===== src/rtl/ftdi_cmd_parser_if.sv =====
// Bridge and register-bus signal bundle for ftdi_cmd_parser.
// Latency: none; wires only.
// Backpressure: rd_gnt stalls RX consumption; wr_gnt holds each TX byte.
interface ftdi_cmd_parser_if;
    logic       rd_req;
    logic       rd_gnt;
    logic [7:0] rd_data;
    logic       wr_req;
    logic       wr_gnt;
    logic [7:0] wr_data;
    logic       reg_we;
    logic       reg_re;
    logic [7:0] reg_addr;
    logic [7:0] reg_wdata;
    logic [7:0] reg_rdata;

    // master = command parser, slave = bridge FIFOs plus register file
    modport master (
        output rd_req, input rd_gnt, input rd_data,
        output wr_req, input wr_gnt, output wr_data,
        output reg_we, output reg_re, output reg_addr, output reg_wdata,
        input  reg_rdata
    );
    modport slave (
        input  rd_req, output rd_gnt, output rd_data,
        input  wr_req, output wr_gnt, input wr_data,
        input  reg_we, input reg_re, input reg_addr, input reg_wdata,
        output reg_rdata
    );
endinterface


===== src/rtl/ftdi_cmd_parser.sv =====
// Framed command engine: parses A5/CMD/ADDR/LEN/[data]/CHK, drives reg writes/reads, returns read frames.
// Latency: writes start the cycle after CHK; reads emit 4 header bytes, then 2 cycles/data byte, then CHK.
// Backpressure: rd_gnt gates every RX byte; wr_req/wr_data hold until wr_gnt. FTDI_CMD_ACK_EN adds a write ack frame.
module ftdi_cmd_parser #(
    parameter int TIMEOUT_CYC = 65535,
    parameter int ERR_W       = 16
) (
    input  logic              usb_clk,
    input  logic              rst_n,
    ftdi_cmd_parser_if.master bus,
    output logic [ERR_W-1:0]  err_cnt,
    output logic              busy
);
    localparam int TO_W = $clog2(TIMEOUT_CYC + 1);

    localparam logic [3:0] S_HUNT    = 4'd0;
    localparam logic [3:0] S_CMD     = 4'd1;
    localparam logic [3:0] S_ADDR    = 4'd2;
    localparam logic [3:0] S_LEN     = 4'd3;
    localparam logic [3:0] S_DATA    = 4'd4;
    localparam logic [3:0] S_CHK     = 4'd5;
    localparam logic [3:0] S_COMMIT  = 4'd6;
    localparam logic [3:0] S_TX_HDR  = 4'd7;
    localparam logic [3:0] S_TX_RD   = 4'd8;
    localparam logic [3:0] S_TX_CAP  = 4'd9;
    localparam logic [3:0] S_TX_SEND = 4'd10;
    localparam logic [3:0] S_TX_CHK  = 4'd11;
    localparam logic [3:0] S_ACK     = 4'd12;

    logic [3:0]       r_state;
    logic [7:0]       r_cmd, r_addr, r_len, r_cnt, r_sum, r_byte;
    logic [2:0]       r_idx;
    logic [TO_W-1:0]  r_to;
    logic [ERR_W-1:0] r_err;
    logic [7:0]       r_buf [256];

    logic       w_acc, w_timed, w_to_exp, w_last, w_err, w_cmd_ok;
    logic [7:0] w_sum_nxt, w_cur_addr, w_hdr, w_tx_byte;

    assign w_acc      = bus.rd_req & bus.rd_gnt;
    assign w_timed    = (r_state >= S_CMD) && (r_state <= S_CHK);
    assign w_to_exp   = w_timed && !w_acc && (r_to == TO_W'(TIMEOUT_CYC - 1));
    assign w_last     = (r_cnt == r_len - 8'd1);
    assign w_sum_nxt  = r_sum + bus.rd_data;
    assign w_cur_addr = r_addr + r_cnt;
    assign w_cmd_ok   = (bus.rd_data == 8'h01) || (bus.rd_data == 8'h02);
    // TX_CAP forwards the fresh read data; TX_SEND replays the captured copy
    assign w_tx_byte  = (r_state == S_TX_CAP) ? bus.reg_rdata : r_byte;

    // Every way a frame can be dropped; at most one fires per cycle
    assign w_err = (r_state == S_CMD && w_acc && !w_cmd_ok)
                 | (r_state == S_LEN && w_acc && bus.rd_data == 8'h00)
                 | (r_state == S_CHK && w_acc && w_sum_nxt != 8'h00)
                 | w_to_exp;

    // Header byte for the read response (TX) or write ack (ACK) frame
    always_comb begin
        w_hdr = 8'h00;
        case (r_idx)
            3'd0:    w_hdr = 8'h5A;
            3'd1:    w_hdr = (r_state == S_ACK) ? 8'h81 : r_cmd;
            3'd2:    w_hdr = r_addr;
            3'd3:    w_hdr = r_len;
            default: w_hdr = 8'h00 - (8'h81 + r_addr + r_len);
        endcase
    end

    // Output decode; everything is a function of state so reset forces all to 0
    always_comb begin
        bus.rd_req    = rst_n && (r_state <= S_CHK);
        bus.wr_req    = (r_state == S_TX_HDR) || (r_state == S_TX_CAP) || (r_state == S_TX_SEND)
                     || (r_state == S_TX_CHK) || (r_state == S_ACK);
        bus.wr_data   = 8'h00;
        case (r_state)
            S_TX_HDR, S_ACK:     bus.wr_data = w_hdr;
            S_TX_CAP, S_TX_SEND: bus.wr_data = w_tx_byte;
            S_TX_CHK:            bus.wr_data = 8'h00 - r_sum;
            default:             bus.wr_data = 8'h00;
        endcase
        bus.reg_we    = (r_state == S_COMMIT);
        bus.reg_re    = (r_state == S_TX_RD);
        bus.reg_addr  = (r_state == S_COMMIT || r_state == S_TX_RD) ? w_cur_addr : 8'h00;
        bus.reg_wdata = (r_state == S_COMMIT) ? r_buf[r_cnt] : 8'h00;
        err_cnt       = r_err;
        busy          = (r_state != S_HUNT);
    end

    // Payload buffer; contents are don't-care outside a write frame
    always_ff @(posedge usb_clk) begin
        if (r_state == S_DATA && w_acc) r_buf[r_cnt] <= bus.rd_data;
    end

    // Inter-byte timer: runs only while a frame is being received
    always_ff @(posedge usb_clk or negedge rst_n) begin
        if (!rst_n)                            r_to <= '0;
        else if (!w_timed || w_acc || w_to_exp) r_to <= '0;
        else                                   r_to <= r_to + 1'b1;
    end

    // Saturating dropped-frame counter
    always_ff @(posedge usb_clk or negedge rst_n) begin
        if (!rst_n)                                      r_err <= '0;
        else if (w_err && (r_err != {ERR_W{1'b1}}))      r_err <= r_err + 1'b1;
    end

    // Main frame FSM; r_sum carries CMD+ADDR+LEN(+payload), reused as the TX checksum seed
    always_ff @(posedge usb_clk or negedge rst_n) begin
        if (!rst_n) begin
            r_state <= S_HUNT;
            r_cmd   <= 8'h00;
            r_addr  <= 8'h00;
            r_len   <= 8'h00;
            r_cnt   <= 8'h00;
            r_sum   <= 8'h00;
            r_byte  <= 8'h00;
            r_idx   <= 3'd0;
        end else if (w_to_exp) begin
            r_state <= S_HUNT;
        end else begin
            case (r_state)
                S_HUNT: if (w_acc && bus.rd_data == 8'hA5) r_state <= S_CMD;
                S_CMD: if (w_acc) begin
                    r_cmd   <= bus.rd_data;
                    r_sum   <= bus.rd_data;
                    r_state <= w_cmd_ok ? S_ADDR : S_HUNT;
                end
                S_ADDR: if (w_acc) begin
                    r_addr  <= bus.rd_data;
                    r_sum   <= w_sum_nxt;
                    r_state <= S_LEN;
                end
                S_LEN: if (w_acc) begin
                    r_len   <= bus.rd_data;
                    r_sum   <= w_sum_nxt;
                    r_cnt   <= 8'h00;
                    if (bus.rd_data == 8'h00)  r_state <= S_HUNT;
                    else if (r_cmd == 8'h01)   r_state <= S_DATA;
                    else                       r_state <= S_CHK;
                end
                S_DATA: if (w_acc) begin
                    r_sum <= w_sum_nxt;
                    if (w_last) r_state <= S_CHK;
                    else        r_cnt   <= r_cnt + 8'd1;
                end
                S_CHK: if (w_acc) begin
                    r_cnt <= 8'h00;
                    r_idx <= 3'd0;
                    if (w_sum_nxt != 8'h00)   r_state <= S_HUNT;
                    else if (r_cmd == 8'h01)  r_state <= S_COMMIT;
                    else                      r_state <= S_TX_HDR;
                end
                S_COMMIT: begin
                    if (w_last) begin
`ifdef FTDI_CMD_ACK_EN
                        r_idx   <= 3'd0;
                        r_state <= S_ACK;
`else
                        r_state <= S_HUNT;
`endif
                    end else begin
                        r_cnt <= r_cnt + 8'd1;
                    end
                end
                S_TX_HDR: if (bus.wr_gnt) begin
                    if (r_idx == 3'd3) r_state <= S_TX_RD;
                    else               r_idx   <= r_idx + 3'd1;
                end
                S_TX_RD: r_state <= S_TX_CAP;
                S_TX_CAP, S_TX_SEND: begin
                    if (r_state == S_TX_CAP) r_byte <= bus.reg_rdata;
                    if (bus.wr_gnt) begin
                        r_sum <= r_sum + w_tx_byte;
                        if (w_last) begin
                            r_state <= S_TX_CHK;
                        end else begin
                            r_cnt   <= r_cnt + 8'd1;
                            r_state <= S_TX_RD;
                        end
                    end else begin
                        r_state <= S_TX_SEND;
                    end
                end
                S_TX_CHK: if (bus.wr_gnt) r_state <= S_HUNT;
                S_ACK: if (bus.wr_gnt) begin
                    if (r_idx == 3'd4) r_state <= S_HUNT;
                    else               r_idx   <= r_idx + 3'd1;
                end
                default: r_state <= S_HUNT;
            endcase
        end
    end
endmodule


===== src/flat_wrapper.sv =====
// flat-port wrapper written by rule: the top's interface ports become plain ports
module ftdi_cmd_parser_flat 
#(
    parameter int TIMEOUT_CYC = 65535,
    parameter int ERR_W       = 16
)
  (usb_clk, rst_n, err_cnt, busy, bus_rd_req, bus_rd_gnt, bus_rd_data, bus_wr_req, bus_wr_gnt, bus_wr_data, bus_reg_we, bus_reg_re, bus_reg_addr, bus_reg_wdata, bus_reg_rdata);
  ftdi_cmd_parser_if bus_i ();
  input  logic usb_clk;
  input  logic rst_n;
  output logic [ERR_W-1:0] err_cnt;
  output logic busy;
  output wire logic [$bits(bus_i.rd_req)-1:0] bus_rd_req;
  input wire logic [$bits(bus_i.rd_gnt)-1:0] bus_rd_gnt;
  input wire logic [$bits(bus_i.rd_data)-1:0] bus_rd_data;
  output wire logic [$bits(bus_i.wr_req)-1:0] bus_wr_req;
  input wire logic [$bits(bus_i.wr_gnt)-1:0] bus_wr_gnt;
  output wire logic [$bits(bus_i.wr_data)-1:0] bus_wr_data;
  output wire logic [$bits(bus_i.reg_we)-1:0] bus_reg_we;
  output wire logic [$bits(bus_i.reg_re)-1:0] bus_reg_re;
  output wire logic [$bits(bus_i.reg_addr)-1:0] bus_reg_addr;
  output wire logic [$bits(bus_i.reg_wdata)-1:0] bus_reg_wdata;
  input wire logic [$bits(bus_i.reg_rdata)-1:0] bus_reg_rdata;
  assign bus_rd_req = bus_i.rd_req;
  assign bus_i.rd_gnt = bus_rd_gnt;
  assign bus_i.rd_data = bus_rd_data;
  assign bus_wr_req = bus_i.wr_req;
  assign bus_i.wr_gnt = bus_wr_gnt;
  assign bus_wr_data = bus_i.wr_data;
  assign bus_reg_we = bus_i.reg_we;
  assign bus_reg_re = bus_i.reg_re;
  assign bus_reg_addr = bus_i.reg_addr;
  assign bus_reg_wdata = bus_i.reg_wdata;
  assign bus_i.reg_rdata = bus_reg_rdata;
  ftdi_cmd_parser #(.TIMEOUT_CYC(TIMEOUT_CYC), .ERR_W(ERR_W)) u_core (.usb_clk(usb_clk), .rst_n(rst_n), .bus(bus_i), .err_cnt(err_cnt), .busy(busy));
endmodule

===== config.mk =====
export PLATFORM = asap7
export DESIGN_NAME = ftdi_cmd_parser_flat
export DESIGN_NICKNAME = d
export VERILOG_FILES = /design/src/rtl/ftdi_cmd_parser_if.sv /design/src/rtl/ftdi_cmd_parser.sv /design/src/flat_wrapper.sv
export SDC_FILE = /design/constraint.sdc
export NUM_CORES = 2
export LEC_CHECK = 0
export ABC_CLOCK_PERIOD_IN_PS = 680
export BUFFER_PORTS_ARGS = -buffer_cell BUFx2_ASAP7_75t_R
export CAP_MARGIN = 10
export CORE_MARGIN = 1
export CORE_UTILIZATION = 25
export CORNER = TC
export CTS_BUF_LIST = BUFx4_ASAP7_75t_R
export DETAILED_ROUTE_END_ITERATION = 10
export SYNTH_ARGS = -nofsm -noshare
export SYNTH_HDL_FRONTEND = slang
export SYNTH_SLANG_ARGS = --single-unit

===== constraint.sdc =====
# times in ps, capacitances in fF
create_clock -name usb_clk -period 680 [get_ports usb_clk]
set_input_delay 34 -clock usb_clk [delete_from_list [all_inputs] [get_ports usb_clk]]
set_output_delay 34 -clock usb_clk [all_outputs]
set_load 0.5 [all_outputs]

==> impl_metrics.toml <==
[detailed_routing]
wl_m4_mm = 4.119
m2_length_mm = 16.28
drt-total-wl_mm = 39.28
via_per_inst = 8.049
wl_m3_mm = 18.14
vias = 109082
ant_nets = 0
drc = 0
wl_per_cell_um = 2.898
dr.first_iter.drc_count = 2391
dr.pass1.iters = 6

[floorplan]
row_count = 288
die_area_mm2 = 0.006407
ioPinCount = 65
dieHeight_um = 80.04
core_mm2 = 0.006063
die_x_um = 80.04
start_util_pct = 25.11

[global_route]
grt_pass1_vias = 90250
grt_max_degree = 101
grt_pass1_wl_mm = 55.98
grt-ovfl-total = 0
track_usage_pct = 6.966

[finish]
num_antenna_cells = 0
nets = 12321
synthToLayoutAreaGrowth_pct = 4.746
finish.utilization_pct = 26.31
drive_above_1_share_pct = 22.82

[cts]
cts.reportedPaths.clkPinSlew_ps = 19
clock-sinks = 2135
clk-insertion-delay-late_ps = 162
cts_buffer_depth = 4
cts_tree = "built"
htreeDepth = 5
clock-root-buffer = "BUFx4"
numCtsBuffers = 378

[sta]
worst_pin_slew_ps = 321.7
fin_crit_ps = 702.6
grt_setup_unrepaired = "true"
slew_headroom_pct = -0.5180
final.period_utilization_pct = 103.3
setup_ws_ps = -22.60
setup_viol = 8
drv_slew = 5
fin_skew_ps = 11.46
fin_setup_tns_ps = -98.44
clock.fmax_mhz = 1423
finalHoldViolCount = 0

[setup_path]
r2r-start = "u_core.r_state[3]"
crit_chain = "BUFx6f, BUFx6f, OR3x1, AND3x1, OA21x2, OR4x1, OR3x2, AO221x1, AND2x2, BUFx3"
cp-startpoint = "u_core.r_cnt[3]"
reg2reg_to = "u_core.r_buf[105][5]"
critPathMaxStageDelay_ps = 66
crit_top_cell = "BUFx6f"
cp_slowest_cell = "DFFASRHQNx1"
rrSetupSlack_ps = 59
critical_path_arrival_ps = 669
critPathCapture = "bus_reg_wdata[1]"
rr_worst_depth = 10
crit_path_max_fanout = 65
worstSetupPathType = "register to primary output"
start_kind = "register"
cp.required_ps = 646
end_kind = "primary output"

[outcome]
status = "finished with violations"
violations = "slew limit, setup timing"

[place]
finalWeightedCongestion = 0.5693
dp_hpwl_mm = 22.72
io_buffer_count = 64

[logic_synthesis]
synth_top_cells_by_count = "2048 x DFFHQNx1, 1966 x AO21x1, 1602 x NOR2x1"
synth-seq-cells = 2135
yosysTopAreaCellShare_pct = 39.22
async_flop_share_pct = 4.075
post-synth-top-area-cell = "DFFHQNx1"
avgSynthCellArea_um2 = 0.1220
synth_cells = 12480
syn_area_mm2 = 0.001523
ys.flop_type = "DFFHQNx1"
yosysWarnings = 1
yosysMostFrequentCell = "DFFHQNx1"
ys_types = 43
synth_area_leaders = "DFFHQNx1 39%, AO21x1 11%, NOR2x1 9.2%"
synth-seq-area-share_pct = 41.38

[pwr]
p_int_mw = 7.470
power_frac_comb_pct = 38.7
clkPwrFrac_pct = 26.0
peakVddDrop_v = 0.002459
p_per_area_mw_per_mm2 = 6992
power_frac_seq_pct = 35.3
swShare_pct = 33.00
leakagePower_nw = 1518
switching_power_mw = 3.680

[flow_run]
drv_cap = 0

[hold_path]
hold_path_class = "input port to register"
==> critical path: cells and delay by family (launching register included) <==
kind,cells,cell delay (ps)
and+or+nand+nor,5,208
DFF,1,66
buffers and inverters,3,86
AOI/OAI and AO/OA,2,65
==> routing by layer <==
| metal | track usage (%) | part of all wire (%) | vias up |
|---|---|---|---|
| M2 | 17.78 | 41 | 61249 |
| M5 | 1.007 | 1.9 | 0 |
| M4 | 1.487 | 10 | 672 |
| M6 | 0 | 0 | 0 |
| M1 | - | - | 40843 |
| M7 | 0 | 0 | - |
| M3 | 13.61 | 46 | 6318 |
==> cell families after synthesis <==
family	after synthesis	share of synthesized area, %
fa+ha+maj	23	0.2604
xor+xnor	67	0.7076
flops	2135	41.38
compound gates	3480	22.64
simple gates	4402	25.36
buf+inv	2372	9.643
other cells	1	0.002872
==> registers in the layout, indices dropped and copies added (netlist names) <==
| signal | cells |
|---|---|
| u_core.r_cmd | 8 |
| u_core.r_cnt | 8 |
| u_core.r_sum | 8 |
| u_core.r_buf | 2048 |
| u_core.r_state | 4 |
| u_core.r_addr | 8 |
| u_core.r_idx | 3 |
| u_core.r_len | 8 |
| u_core.r_to | 16 |
| u_core.err_cnt | 16 |
| u_core.r_byte | 8 |
==> layout make-up <==
| class | count | area, um^2 |
|---|---|---|
| fill | 25882 | 4468 |
| multi-input combinational | 7972 | 746.2 |
| sequential | 2135 | 630.2 |
| timing repair buffer | 614 | 74.62 |
| clock buffer | 560 | 57.15 |
| inverter | 1099 | 48.68 |
| tap | 1011 | 29.48 |
| clock inverter | 73 | 4.811 |
| tie | 87 | 3.805 |
| timing repair inverter | 1 | 0.1166 |
==> placed cells by master, fill, tap and decap left out, drive strengths merged <==
cell / instances
INV: 1172
OR2: 36
AND5: 7
TIEHI: 87
CKINVDC: 1
NOR2: 1602
OR3: 535
AO32: 14
OA22: 1
OAI21: 32
DFFHQN: 2048
AOI22: 5
AO221: 10
XOR2: 18
OR5: 2
AND4: 8
OA211: 1027
OA33: 2
NOR3: 1
AND3: 748
XNOR2: 49
AO211: 3
AND2: 60
FA: 13
OA222: 3
DFFASRHQN: 87
MAJ: 10
AOI211: 1
AO21: 1966
OR4: 38
BUF: 1174
OA21: 384
OAI22: 5
AOI221: 2
AO22: 6
AO222: 5
NAND3: 1
NAND2: 1364
AOI21: 14
==> worst min-delay path by stage <==
stage                                   end  cells after the start           start
after global routing        u_core.r_len[5]                      6  bus_rd_data[5]
final                       u_core.r_len[5]                      6  bus_rd_data[5]
after global placement     u_core.r_byte[1]                      1           rst_n
after floorplan           u_core.err_cnt[0]                      0           rst_n
after detailed placement   u_core.r_byte[1]                      1           rst_n
after CTS                   u_core.r_len[5]                      6  bus_rd_data[5]
==> timing repair <==
action,4_1_cts,5_1_grt
hold buffers,125,0
hold endpoints to repair,1288,0
setup buffers,48,31
endpoints found under the setup margin,14,12
pin swaps,56,45
gates cloned,31,15
==> stage by stage <==
step	worst slack (ps)	area [um^2]	total power, mW	instances	hold WS (ps)
after CTS	-26.72	1587	11.04	13506	0.8814
after global routing	-40.00	1595	11.46	13552	2.126
after global placement	68.57	1497	7.927	12669	54.00
final	-22.60	1595	11.15	13552	21.52
after detailed placement	70.41	1497	7.920	12669	55.04
after floorplan	126.6	1527	7.294	12566	12.84
==> power by group through the flow <==
| stage | logic, mW | registers (mW) | clock network, mW |
|---|---|---|---|
| 6_report | 4.32 | 3.94 | 2.89 |
| 5_1_grt | 4.47 | 3.94 | 3.06 |
| 4_1_cts | 4.19 | 3.94 | 2.91 |
| 3_5_place_dp | 3.84 | 4.08 | 0 |
| 3_3_place_gp | 3.85 | 4.07 | 0 |
| 2_1_floorplan | 3.28 | 4.02 | 0 |
Note: power is estimated with default switching activity, not from simulation.
